`src/rtl/regfile_access_sequencer.sv`:
```
// regfile_access_sequencer
//   Operand fetch / write-back sequencer sitting directly in front of the
//   file-register RAM block. It resolves direct or INDF/FSR addressing to a
//   9-bit register-file address. It then runs the registered RAM read and
//   hands the captured operand to the ALU. Finally it issues the write-back
//   strobe. The address is held stable for the whole access.
//
// Ports
//   clk, rst            core clock, asynchronous active-high reset
//   start               one-cycle access request (accepted in IDLE only)
//   f_addr, rd_req,     decoded file address and read/write intent,
//   wr_req              sampled together with start
//   status_irp/rp,      bank / indirect-pointer state used to form the
//   fsr_val             effective address at start
//   alu_done/result     ALU completion handshake and write-back data
//   regfile_data_out    RAM read data
//   regfile_addr/rd_en/ RAM address, strobes and write data
//   wr_en/data_in
//   operand(_valid)     captured f value and its one-cycle update pulse
//   busy, done          access in progress / one-cycle completion pulse
module regfile_access_sequencer #(
  parameter int         READ_LATENCY = 2,
  parameter logic [6:0] INDF_ADDR    = 7'h00
) (
  input  logic       clk,
  input  logic       rst,
  input  logic       start,
  input  logic [6:0] f_addr,
  input  logic       rd_req,
  input  logic       wr_req,
  input  logic       status_irp,
  input  logic [1:0] status_rp,
  input  logic [7:0] fsr_val,
  input  logic       alu_done,
  input  logic [7:0] alu_result,
  input  logic [7:0] regfile_data_out,
  output logic [8:0] regfile_addr,
  output logic       regfile_rd_en,
  output logic       regfile_wr_en,
  output logic [7:0] regfile_data_in,
  output logic [7:0] operand,
  output logic       operand_valid,
  output logic       busy,
  output logic       done
);

  // The WAIT stay is READ_LATENCY-1 cycles, so the counter is loaded with
  // READ_LATENCY-2 and exits on zero.
  localparam int CW = (READ_LATENCY > 1) ? $clog2(READ_LATENCY) : 1;
  localparam logic [CW-1:0] WAIT_LOAD = CW'((READ_LATENCY > 1) ? READ_LATENCY - 2 : 0);

  typedef enum logic [2:0] {
    IDLE, READ, WAIT, CAPT, EXEC, WRITE, FIN
  } state_t;

  state_t        state_q, state_d;
  logic          wr_req_q, wr_req_d;
  logic          null_q, null_d;
  logic [CW-1:0] cnt_q, cnt_d;
  logic [8:0]    addr_q, addr_d;
  logic          rd_en_q, rd_en_d;
  logic          wr_en_q, wr_en_d;
  logic [7:0]    din_q, din_d;
  logic [7:0]    op_q, op_d;
  logic          opv_q, opv_d;
  logic          busy_q, busy_d;
  logic          done_q, done_d;
  logic          indirect;

  always_comb begin
    state_d  = state_q;
    wr_req_d = wr_req_q;
    null_d   = null_q;
    cnt_d    = cnt_q;
    addr_d   = addr_q;
    din_d    = din_q;
    op_d     = op_q;
    opv_d    = 1'b0;
    indirect = (f_addr == INDF_ADDR);

    unique case (state_q)
      IDLE: begin
        if (start) begin
          // Address and null flag are frozen here; later STATUS/FSR
          // changes must not disturb the access in flight.
          wr_req_d = wr_req;
          addr_d   = indirect ? {status_irp, fsr_val} : {status_rp, f_addr};
          null_d   = indirect && (fsr_val == 8'h00);
          if (rd_req && !(indirect && (fsr_val == 8'h00))) begin
            state_d = READ;
          end else begin
            state_d = EXEC;
            if (rd_req) begin
              // INDF through FSR==0 reads as zero without touching the RAM.
              op_d  = 8'h00;
              opv_d = 1'b1;
            end
          end
        end
      end
      READ: begin
        if (READ_LATENCY == 1) begin
          state_d = CAPT;
        end else begin
          state_d = WAIT;
          cnt_d   = WAIT_LOAD;
        end
      end
      WAIT: begin
        if (cnt_q == '0) state_d = CAPT;
        else             cnt_d   = cnt_q - CW'(1);
      end
      CAPT: begin
        op_d    = regfile_data_out;
        opv_d   = 1'b1;
        state_d = EXEC;
      end
      EXEC: begin
        if (alu_done) begin
          if (wr_req_q && !null_q) begin
            din_d   = alu_result;
            state_d = WRITE;
          end else begin
            state_d = FIN;
          end
        end
      end
      WRITE:   state_d = FIN;
      FIN:     state_d = IDLE;
      default: state_d = IDLE;
    endcase

    // Strobes and status are registered images of the state being entered,
    // so each is high for exactly the cycle spent in that state.
    rd_en_d = (state_d == READ);
    wr_en_d = (state_d == WRITE);
    busy_d  = (state_d != IDLE);
    done_d  = (state_d == FIN);
  end

  always_ff @(posedge clk or posedge rst) begin
    if (rst) begin
      state_q  <= IDLE;
      wr_req_q <= 1'b0;
      null_q   <= 1'b0;
      cnt_q    <= '0;
      addr_q   <= 9'h000;
      rd_en_q  <= 1'b0;
      wr_en_q  <= 1'b0;
      din_q    <= 8'h00;
      op_q     <= 8'h00;
      opv_q    <= 1'b0;
      busy_q   <= 1'b0;
      done_q   <= 1'b0;
    end else begin
      state_q  <= state_d;
      wr_req_q <= wr_req_d;
      null_q   <= null_d;
      cnt_q    <= cnt_d;
      addr_q   <= addr_d;
      rd_en_q  <= rd_en_d;
      wr_en_q  <= wr_en_d;
      din_q    <= din_d;
      op_q     <= op_d;
      opv_q    <= opv_d;
      busy_q   <= busy_d;
      done_q   <= done_d;
    end
  end

  assign regfile_addr    = addr_q;
  assign regfile_rd_en   = rd_en_q;
  assign regfile_wr_en   = wr_en_q;
  assign regfile_data_in = din_q;
  assign operand         = op_q;
  assign operand_valid   = opv_q;
  assign busy            = busy_q;
  assign done            = done_q;

endmodule

```
`config.mk`:
```
export PLATFORM = asap7
export DESIGN_NAME = regfile_access_sequencer
export DESIGN_NICKNAME = d
export VERILOG_FILES = /design/src/rtl/regfile_access_sequencer.sv
export SDC_FILE = /design/constraint.sdc
export NUM_CORES = 1
export LEC_CHECK = 0
export BUFFER_PORTS_ARGS = -buffer_cell BUFx2_ASAP7_75t_R
export CELL_PAD_IN_SITES_DETAIL_PLACEMENT = 1
export CELL_PAD_IN_SITES_GLOBAL_PLACEMENT = 2
export CORE_AREA = 1 1 8.1 11.7
export CORNER = BC
export CTS_CLUSTER_SIZE = 25
export DETAILED_ROUTE_END_ITERATION = 7
export DIE_AREA = 0 0 9.1 12.7
export PLACE_DENSITY = 0.9
export RECOVER_POWER = 100
export SYNTH_ARGS = -nofsm -noshare
export SYNTH_HDL_FRONTEND = slang
export SYNTH_SLANG_ARGS = --single-unit
export TNS_END_PERCENT = 20
```
`constraint.sdc`:
```
# times in ps, capacitances in fF
create_clock -name clk -period 340 [get_ports clk]
set_input_delay 17 -clock clk [delete_from_list [all_inputs] [get_ports clk]]
set_output_delay 17 -clock clk [all_outputs]
set_load 3 [all_outputs]
```
==> results of run 1 <==
-- Yosys cell counts --
| library cell | number |
|---|---|
| INVx1 | 36 |
| DFFASRHQNx1 | 35 |
| OA21x2 | 16 |
| OR3x1 | 16 |
| NAND2x1 | 14 |
| OA211x2 | 11 |
| AO21x1 | 9 |
| OR2x2 | 9 |
| BUFx2 | 7 |
| AND2x2 | 3 |
| OAI21x1 | 3 |
| AOI21x1 | 2 |
| NOR2x1 | 2 |
| OR4x1 | 2 |
| AND4x1 | 1 |
| AO221x1 | 1 |
| OR2x4 | 1 |
| OR3x2 | 1 |
| OR4x2 | 1 |
| OR5x1 | 1 |
| TIEHIx1 | 1 |
-- logic make-up after synthesis --
| family | share of synthesized area |
|---|---|
| AO/OA/AOI/OAI | 0.181 |
| buffers and inverters | 0.0853 |
| flip-flops | 0.543 |
| other | 0.00179 |
| AND/OR/NAND/NOR | 0.189 |
-- path summary, 6_finish.rpt --
path	from	to	cells after the start
setup / recovery	state_q[0]$_DFF_PP0_	operand[1]$_DFFE_PP0P_	4
hold / removal	alu_done	done$_DFF_PP0_	4
setup reg to reg	state_q[0]$_DFF_PP0_	operand[1]$_DFFE_PP0P_	4
hold reg to reg	null_q$_DFFE_PP0P_	null_q$_DFFE_PP0P_	1
max in group asynchronous	rst	regfile_data_in[7]$_DFFE_PP0P_	2
min in group asynchronous	rst	operand[0]$_DFFE_PP0P_	2
-- per-stage QoR --
step           cells  utilization
6_report         365        0.461
5_1_grt          365        0.461
4_1_cts          364        0.460
3_5_place_dp     346        0.439
3_3_place_gp     346        0.439
2_1_floorplan    206            -
-- power by group --
group	internal [W]	leakage, nW	switching, W
registers	0.000260	4.15	0.0000403
logic	0.000195	10.7	0.000192
clock network	0.0000528	0.598	0.0000485
-- state kept, by name, indices dropped and copies added, names as in the netlist --
name / flops
regfile_addr: 9
busy: 1
null_q: 1
wr_req_q: 1
done: 1
regfile_wr_en: 1
operand: 8
state_q: 3
regfile_rd_en: 1
regfile_data_in: 8
operand_valid: 1
-- worst min-delay path: cells and delay by family --
kind,cells,cell delay [ps]
buffers and inverters,2,24
AO/OA/AOI/OAI,2,12
-- routing by layer --
metal,part of all wire,vias up,wire length (um),GRT usage
M6,0,0,0,0
M4,0.098,40,52,0.0314
M1,-,748,-,-
M7,0,-,0,0
M3,0.50,91,264,0.121
M5,0.066,0,35,0.0330
M2,0.34,1004,178,0.108
-- layout make-up --
class                           instances  area [um^2]  share of cell area
Sequential cell                        35         13.3               0.386
Multi-Input combinational cell         93         9.01               0.262
Timing Repair Buffer                   81         5.90               0.172
Tap cell                               78         2.27              0.0662
Inverter                               36         1.57              0.0459
Tie cell                               35         1.53              0.0446
Clock buffer                            7        0.773              0.0225
-- timing repair --
| action | in CTS | in global routing |
|---|---|---|
| endpoints found under the hold margin | 11 | 1 |
| hold buffers | 11 | 1 |
| setup buffers | 0 | 0 |
| gates resized for setup | 0 | 0 |
==> results.json, run 1 <==
{
  "postSynthCellCount": 172,
  "grt_overflow_total": 0,
  "nFillCells": 536,
  "fmax_ghz": 4.58,
  "min_period_over_period": 0.642,
  "num_antenna_cells": 0,
  "io_buffers": 69,
  "synth_top_area_frac": 0.543,
  "fin_area_um2": 34.3,
  "grt_start_max_net_pins": 36,
  "finalSetupViolations": 0,
  "dp_slack_ps": 142,
  "fin_skew_ps": 3.00,
  "avgSynthCellArea_um2": 0.142,
  "grt_pass1_wl_um": 870,
  "cp-start-kind": "flop",
  "rows": 39,
  "post_drt_via_cell_ratio": 5.16,
  "postPlaceCellArea_um2": 32.7,
  "tritoncts": "done",
  "power.density_nw_per_um2": 22900,
  "vias": 1883,
  "hold_violations": 0,
  "reg2reg_slack_ps": 122,
  "whs_ps": 2.48,
  "areaGrowthSynthToFinish_pct": 40.5,
  "cpPeakStageDelay_ps": 62,
  "fin_ws_ps": 122,
  "cts_buffers": 5,
  "core_area_um2": 74.5,
  "htreeDepth": 2,
  "clk_pin_slew_worst_paths_ps": 23,
  "crit_fanout": 15,
  "p_leak_nw": 15.4,
  "io-pin-count": 70,
  "total_power_w": 0.000788,
  "root_buffer": "BUFx2",
  "rsz0062_at_grt": "false",
  "die_width_um": 9.10,
  "worstPathArrival_ps": 252,
  "ys_ff_latch": 35,
  "groute.usage.overall": 0.0596,
  "layout_common_cells": "BUFx2, INVx1, DFFASRHQNx1, TIEHIx1, OR3x1",
  "dp_hpwl_um": 417,
  "layout_commonest_cell": "BUFx2",
  "dieArea_um2": 116,
  "yosys_warnings": 1,
  "crit_family": "simple AND/OR/NAND/NOR gates",
  "status": "completed",
  "layout_min_cycle_time_ps": 218,
  "die_y_um": 12.7,
  "max-cap-violations": 0,
  "grt_pass1_vias": 1952,
  "cp-end-kind": "flop",
  "cts_max_path_buffers": 2,
  "ant_nets": 0,
  "cp_num_buf_inv": 0,
  "final_net_count": 327,
  "ir_drop_v": 0.00349,
  "slew_violations": 0,
  "timing.setup.tns_ps": 0,
  "tightest_slew_ps": 218,
  "synth_area_leader_cell": "DFFASRHQNx1",
  "cp_slowest_cell": "DFFASRHQNx1",
  "slew_headroom": 0.320,
  "dr.pass1.iters": 3,
  "drc": 0,
  "drt_iter0_drc": 36,
  "synth_area_leaders": "DFFASRHQNx1, OA21x2, INVx1",
  "gp_congestion": 0.532,
  "start_util": 0.328,
  "cts.sinks": 35,
  "insertion_delay_ps": 37,
  "post_drt_wl_per_cell_um": 1.45,
  "drive_above_1_share": 0.446,
  "critPathKind": "reg -> reg",
  "hold_class": "in -> reg",
  "wirelength_um": 530,
  "ys_types": 21,
  "synth_area_um2": 24.4,
  "crit_required_ps": 373,
  "ys_seq_area_frac": 0.543,
  "worstPathCellList": "NAND2x1 > OR3x1 > OR4x1 > OA211x2"
}
Note: power is estimated with default switching activity, not from simulation.
==> inputs of run 2 (changes only) <==
--- a/config.mk
+++ b/config.mk
@@ -8,12 +8,12 @@
 export BUFFER_PORTS_ARGS = -buffer_cell BUFx2_ASAP7_75t_R
 export CELL_PAD_IN_SITES_DETAIL_PLACEMENT = 1
 export CELL_PAD_IN_SITES_GLOBAL_PLACEMENT = 2
-export CORE_AREA = 1 1 8.1 11.7
+export CORE_AREA = 1 1 8.4 12.2
 export CORNER = BC
 export CTS_CLUSTER_SIZE = 25
 export DETAILED_ROUTE_END_ITERATION = 7
-export DIE_AREA = 0 0 9.1 12.7
-export PLACE_DENSITY = 0.9
+export DIE_AREA = 0 0 9.4 13.2
+export PLACE_DENSITY = 0.84
 export RECOVER_POWER = 100
 export SYNTH_ARGS = -nofsm -noshare
 export SYNTH_HDL_FRONTEND = slang
==> constraint.sdc (replaced) <==
# times in ps, capacitances in fF
create_clock -name clk -period 220 [get_ports clk]
set_input_delay 11 -clock clk [delete_from_list [all_inputs] [get_ports clk]]
set_output_delay 11 -clock clk [all_outputs]
set_load 3 [all_outputs]
==> results.json, run 2 (same netlist as run 1, synthesis figures left out) <==
{
  "cts_max_path_buffers": 2,
  "cp-start-kind": "flop",
  "whs_ps": 1.56,
  "core_area_um2": 81.3,
  "cp_num_buf_inv": 0,
  "dieArea_um2": 124,
  "ant_nets": 0,
  "layout_commonest_cell": "BUFx2",
  "final_net_count": 363,
  "io_buffers": 69,
  "status": "completed",
  "grt_overflow_total": 0,
  "hold_class": "in -> reg",
  "layout_common_cells": "BUFx2, INVx1, DFFASRHQNx1, TIEHIx1",
  "total_power_w": 0.00122,
  "cts_buffers": 5,
  "p_leak_nw": 17.0,
  "drt_iter0_drc": 6,
  "areaGrowthSynthToFinish_pct": 51.0,
  "insertion_delay_ps": 41,
  "tightest_slew_ps": 130,
  "groute.usage.overall": 0.0625,
  "min_period_over_period": 0.857,
  "vias": 2031,
  "worstPathArrival_ps": 225,
  "grt_start_max_net_pins": 36,
  "fin_skew_ps": 2.26,
  "finalSetupViolations": 0,
  "largest_reg_flops": 9,
  "max-cap-violations": 0,
  "ir_drop_v": 0.00640,
  "fmax_ghz": 5.30,
  "critPathKind": "reg -> reg",
  "cts.sinks": 35,
  "crit_fanout": 9,
  "die_width_um": 9.40,
  "grt_pass1_wl_um": 980,
  "slew_headroom": 0.594,
  "rr_worst_depth": 4,
  "power.density_nw_per_um2": 33000,
  "clk_pin_slew_worst_paths_ps": 15,
  "crit_required_ps": 256,
  "dp_hpwl_um": 428,
  "layout_min_cycle_time_ps": 189,
  "dr.pass1.iters": 2,
  "finalCoreUtilization": 0.454,
  "start_util": 0.301,
  "root_buffer": "BUFx4",
  "num_antenna_cells": 0,
  "tritoncts": "done",
  "rows": 41,
  "hold_depth": 3,
  "worstPathCellList": "NAND2x1 > OR3x2 > OR4x1 > OA211x2",
  "cp_slowest_cell": "DFFASRHQNx1",
  "htreeDepth": 2,
  "wirelength_um": 588,
  "post_drt_wl_per_cell_um": 1.46,
  "timing.setup.tns_ps": 0,
  "drive_above_1_share": 0.509,
  "rsz0062_at_grt": "false",
  "drc": 0,
  "hold_violations": 0,
  "post_drt_via_cell_ratio": 5.03,
  "grt_pass1_vias": 2199,
  "slew_violations": 0,
  "reg2reg_slack_ps": 31,
  "io-pin-count": 70,
  "crit_family": "simple AND/OR/NAND/NOR gates",
  "gp_congestion": 0.531,
  "cpPeakStageDelay_ps": 60,
  "crit_cells": 4,
  "cp-end-kind": "flop",
  "die_y_um": 13.2
}
run 2: what timing repair did:
item | 4_1_cts | 5_1_grt
gates resized for setup | 0 | 0
hold buffers | 39 | 5
setup buffers | 0 | 0
endpoints found under the hold margin | 64 | 5
run 2: layout make-up:
cell class	instances	area [um^2]
fillers	602	44.4
tie cells	35	1.53
repair buffers	117	8.53
inverters	36	1.57
clock buffers	6	0.583
multi-input cells	93	9.03
well taps	82	2.39
flip-flops and latches	35	13.3
run 2: worst paths after layout:
| kind | start | to |
|---|---|---|
| min in group asynchronous | rst | regfile_addr[4]$_DFFE_PP0P_ |
| max in group asynchronous | rst | regfile_addr[6]$_DFFE_PP0P_ |
| max reg2reg | state_q[0]$_DFF_PP0_ | operand[6]$_DFFE_PP0P_ |
| max | state_q[0]$_DFF_PP0_ | operand[6]$_DFFE_PP0P_ |
| min reg2reg | null_q$_DFFE_PP0P_ | null_q$_DFFE_PP0P_ |
| min | regfile_data_out[7] | operand[7]$_DFFE_PP0P_ |
run 2: metrics by stage:
stage | std cells | instance area [um^2] | setup WS [ps]
6_report | 404 | 36.9 | 31.4
5_1_grt | 404 | 36.9 | 24.3
4_1_cts | 399 | 36.6 | 37.5
3_5_place_dp | 354 | 33.2 | 40.0
3_3_place_gp | 354 | 33.2 | 41.3
2_1_floorplan | 206 | 25.9 | 47.2
run 2: tightest hold or removal path, stage by stage:
cell	delay (ps)
BUFx2	10
BUFx2	12
OA211x2	21
run 2: power by group:
| part | internal [W] | switching [W] |
|---|---|---|
| registers | 0.000403 | 0.0000625 |
| clock network | 0.0000603 | 0.0000721 |
| logic | 0.000315 | 0.000303 |
run 2: routing by layer:
metal | wire [um] | vias up | track usage
M1 | - | 819 | -
M2 | 199 | 1080 | 0.110
M3 | 291 | 91 | 0.127
M4 | 51 | 41 | 0.0316
M5 | 45 | 0 | 0.0385
M6 | 0 | 0 | 0
M7 | 0 | - | 0
==> inputs of run 3 (changes only) <==
--- a/config.mk
+++ b/config.mk
@@ -15,6 +15,7 @@
 export DIE_AREA = 0 0 9.4 13.2
 export PLACE_DENSITY = 0.84
 export RECOVER_POWER = 100
+export SETUP_SLACK_MARGIN = 40.0
 export SYNTH_ARGS = -nofsm -noshare
 export SYNTH_HDL_FRONTEND = slang
 export SYNTH_SLANG_ARGS = --single-unit
==> results.json, run 3 (same netlist as run 1, synthesis figures left out) <==
{
  "status": "completed",
  "num_antenna_cells": 0,
  "post_drt_wl_per_cell_um": 1.44,
  "p_leak_nw": 17.2,
  "gp_congestion": 0.531,
  "grt_pass1_vias": 2211,
  "rr_worst_depth": 5,
  "timing.setup.tns_ps": 0,
  "fin_skew_ps": 2.29,
  "reg2reg_slack_ps": 40,
  "cp-end-kind": "flop",
  "cpPeakStageDelay_ps": 55,
  "ant_nets": 0,
  "grt_overflow_total": 0,
  "core_area_um2": 81.3,
  "io_buffers": 69,
  "cp_slowest_cell": "DFFASRHQNx1",
  "insertion_delay_ps": 41,
  "finalSetupViolations": 0,
  "final_net_count": 367,
  "m2_length_um": 199,
  "root_buffer": "BUFx4",
  "groute.usage.overall": 0.0625,
  "htreeDepth": 2,
  "drt_iter0_drc": 21,
  "layout_min_cycle_time_ps": 180,
  "place_inst": 354,
  "cts.sinks": 35,
  "drive_above_1_share": 0.515,
  "m3_length_um": 291,
  "critPathKind": "reg -> reg",
  "layout_common_cells": "BUFx2, INVx1, DFFASRHQNx1, TIEHIx1",
  "whs_ps": 1.56,
  "worstReg2RegEnd": "operand[6]$_DFFE_PP0P_",
  "clk_pin_slew_worst_paths_ps": 15,
  "tightest_slew_ps": 130,
  "post_drt_via_cell_ratio": 5.03,
  "hold_depth": 3,
  "wl_m4_um": 53,
  "die_width_um": 9.40,
  "min_period_over_period": 0.816,
  "worstHoldStart": "regfile_data_out[7]",
  "slew_headroom": 0.595,
  "worstPathArrival_ps": 207,
  "rows": 41,
  "crit_fanout": 18,
  "rsz0062_at_grt": "true",
  "largest_reg_flops": 9,
  "cts_buffers": 5,
  "start_util": 0.301,
  "layout_commonest_cell": "BUFx2",
  "drc": 0,
  "dr.pass1.iters": 2,
  "hold_violations": 0,
  "cts_max_path_buffers": 2,
  "crit_required_ps": 247,
  "dp_hpwl_um": 428,
  "areaGrowthSynthToFinish_pct": 52.3,
  "worstHoldEndpoint": "operand[7]$_DFFE_PP0P_",
  "grt_pass1_wl_um": 983,
  "io-pin-count": 70,
  "grt_start_max_net_pins": 36,
  "instances_no_fill": 408,
  "die_y_um": 13.2,
  "dieArea_um2": 124,
  "power.density_nw_per_um2": 33200,
  "tritoncts": "done",
  "r2r-start": "state_q[0]$_DFF_PP0_",
  "slew_violations": 0,
  "nFillCells": 611,
  "ir_drop_v": 0.00648,
  "worstPathCellList": "BUFx3 > OR3x1 > BUFx2 > NAND2x1 > OA211x2",
  "fmax_ghz": 5.57,
  "hold_class": "in -> reg",
  "post_cts_resized": 0,
  "wirelength_um": 589,
  "cp-start-kind": "flop",
  "max-cap-violations": 0,
  "vias": 2053
}
==> run 3: how the worst max path moves through the flow <==
| stage | start | end | slack [ps] | cells past startpoint |
|---|---|---|---|---|
| finish | state_q[0]$_DFF_PP0_ | operand[6]$_DFFE_PP0P_ | 40 | 5 |
| global route | state_q[2]$_DFF_PP0_ | operand[4]$_DFFE_PP0P_ | 34 | 4 |
| CTS | state_q[2]$_DFF_PP0_ | operand[4]$_DFFE_PP0P_ | 44 | 4 |
| detailed placement | state_q[0]$_DFF_PP0_ | operand[6]$_DFFE_PP0P_ | 40 | 4 |
| global placement | state_q[0]$_DFF_PP0_ | operand[6]$_DFFE_PP0P_ | 41 | 4 |
| floorplan | state_q[0]$_DFF_PP0_ | operand[0]$_DFFE_PP0P_ | 47 | 5 |
==> run 3: where the power goes <==
group	internal, W	switching [W]	total, W
clock network	0.0000604	0.0000724	0.000133
logic	0.000329	0.000313	0.000642
registers	0.000403	0.0000562	0.000459
total	0.000792	0.000442	0.00123
==> run 3: critical path, delay by kind of cell (launching register included) <==
| family | cells | cell delay [ps] |
|---|---|---|
| simple gates | 2 | 34 |
| compound gates | 1 | 21 |
| buf+inv | 2 | 52 |
| flops | 1 | 55 |
==> run 3: per-layer routing <==
layer,global-route usage,part of all wire,vias up
M1,-,-,827
M2,0.112,0.34,1092
M3,0.127,0.49,93
M4,0.0319,0.090,41
M5,0.0379,0.075,0
M6,0,0,0
M7,0,0,-
==> run 3: stage by stage <==
stage                     worst slack (ps)  utilization  power (W)  cell area [um^2]
final                                 40.4        0.458    0.00123              37.2
after global routing                  34.2        0.458    0.00129              37.2
after CTS                             43.6        0.455    0.00125              37.0
after detailed placement              40.0        0.408    0.00108              33.2
after global placement                41.3        0.408    0.00108              33.2
after floorplan                       47.2            -   0.000922              25.9
==> run 3: cell type report <==
| cell class | instances | area, um^2 | area share |
|---|---|---|---|
| inverters | 36 | 1.57 | 0.0423 |
| clock buffers | 6 | 0.583 | 0.0157 |
| multi-input cells | 93 | 9.03 | 0.242 |
| well taps | 82 | 2.39 | 0.0642 |
| flip-flops and latches | 35 | 13.3 | 0.356 |
| tie cells | 35 | 1.53 | 0.0411 |
| repair buffers | 121 | 8.85 | 0.238 |
==> run 3: what timing repair did <==
item / 4_1_cts / 5_1_grt
hold buffers: 39 / 5
endpoints found under the setup margin: 15 / 17
hold endpoints to repair: 64 / 5
setup buffers: 4 / 0
pin swaps: 0 / 1
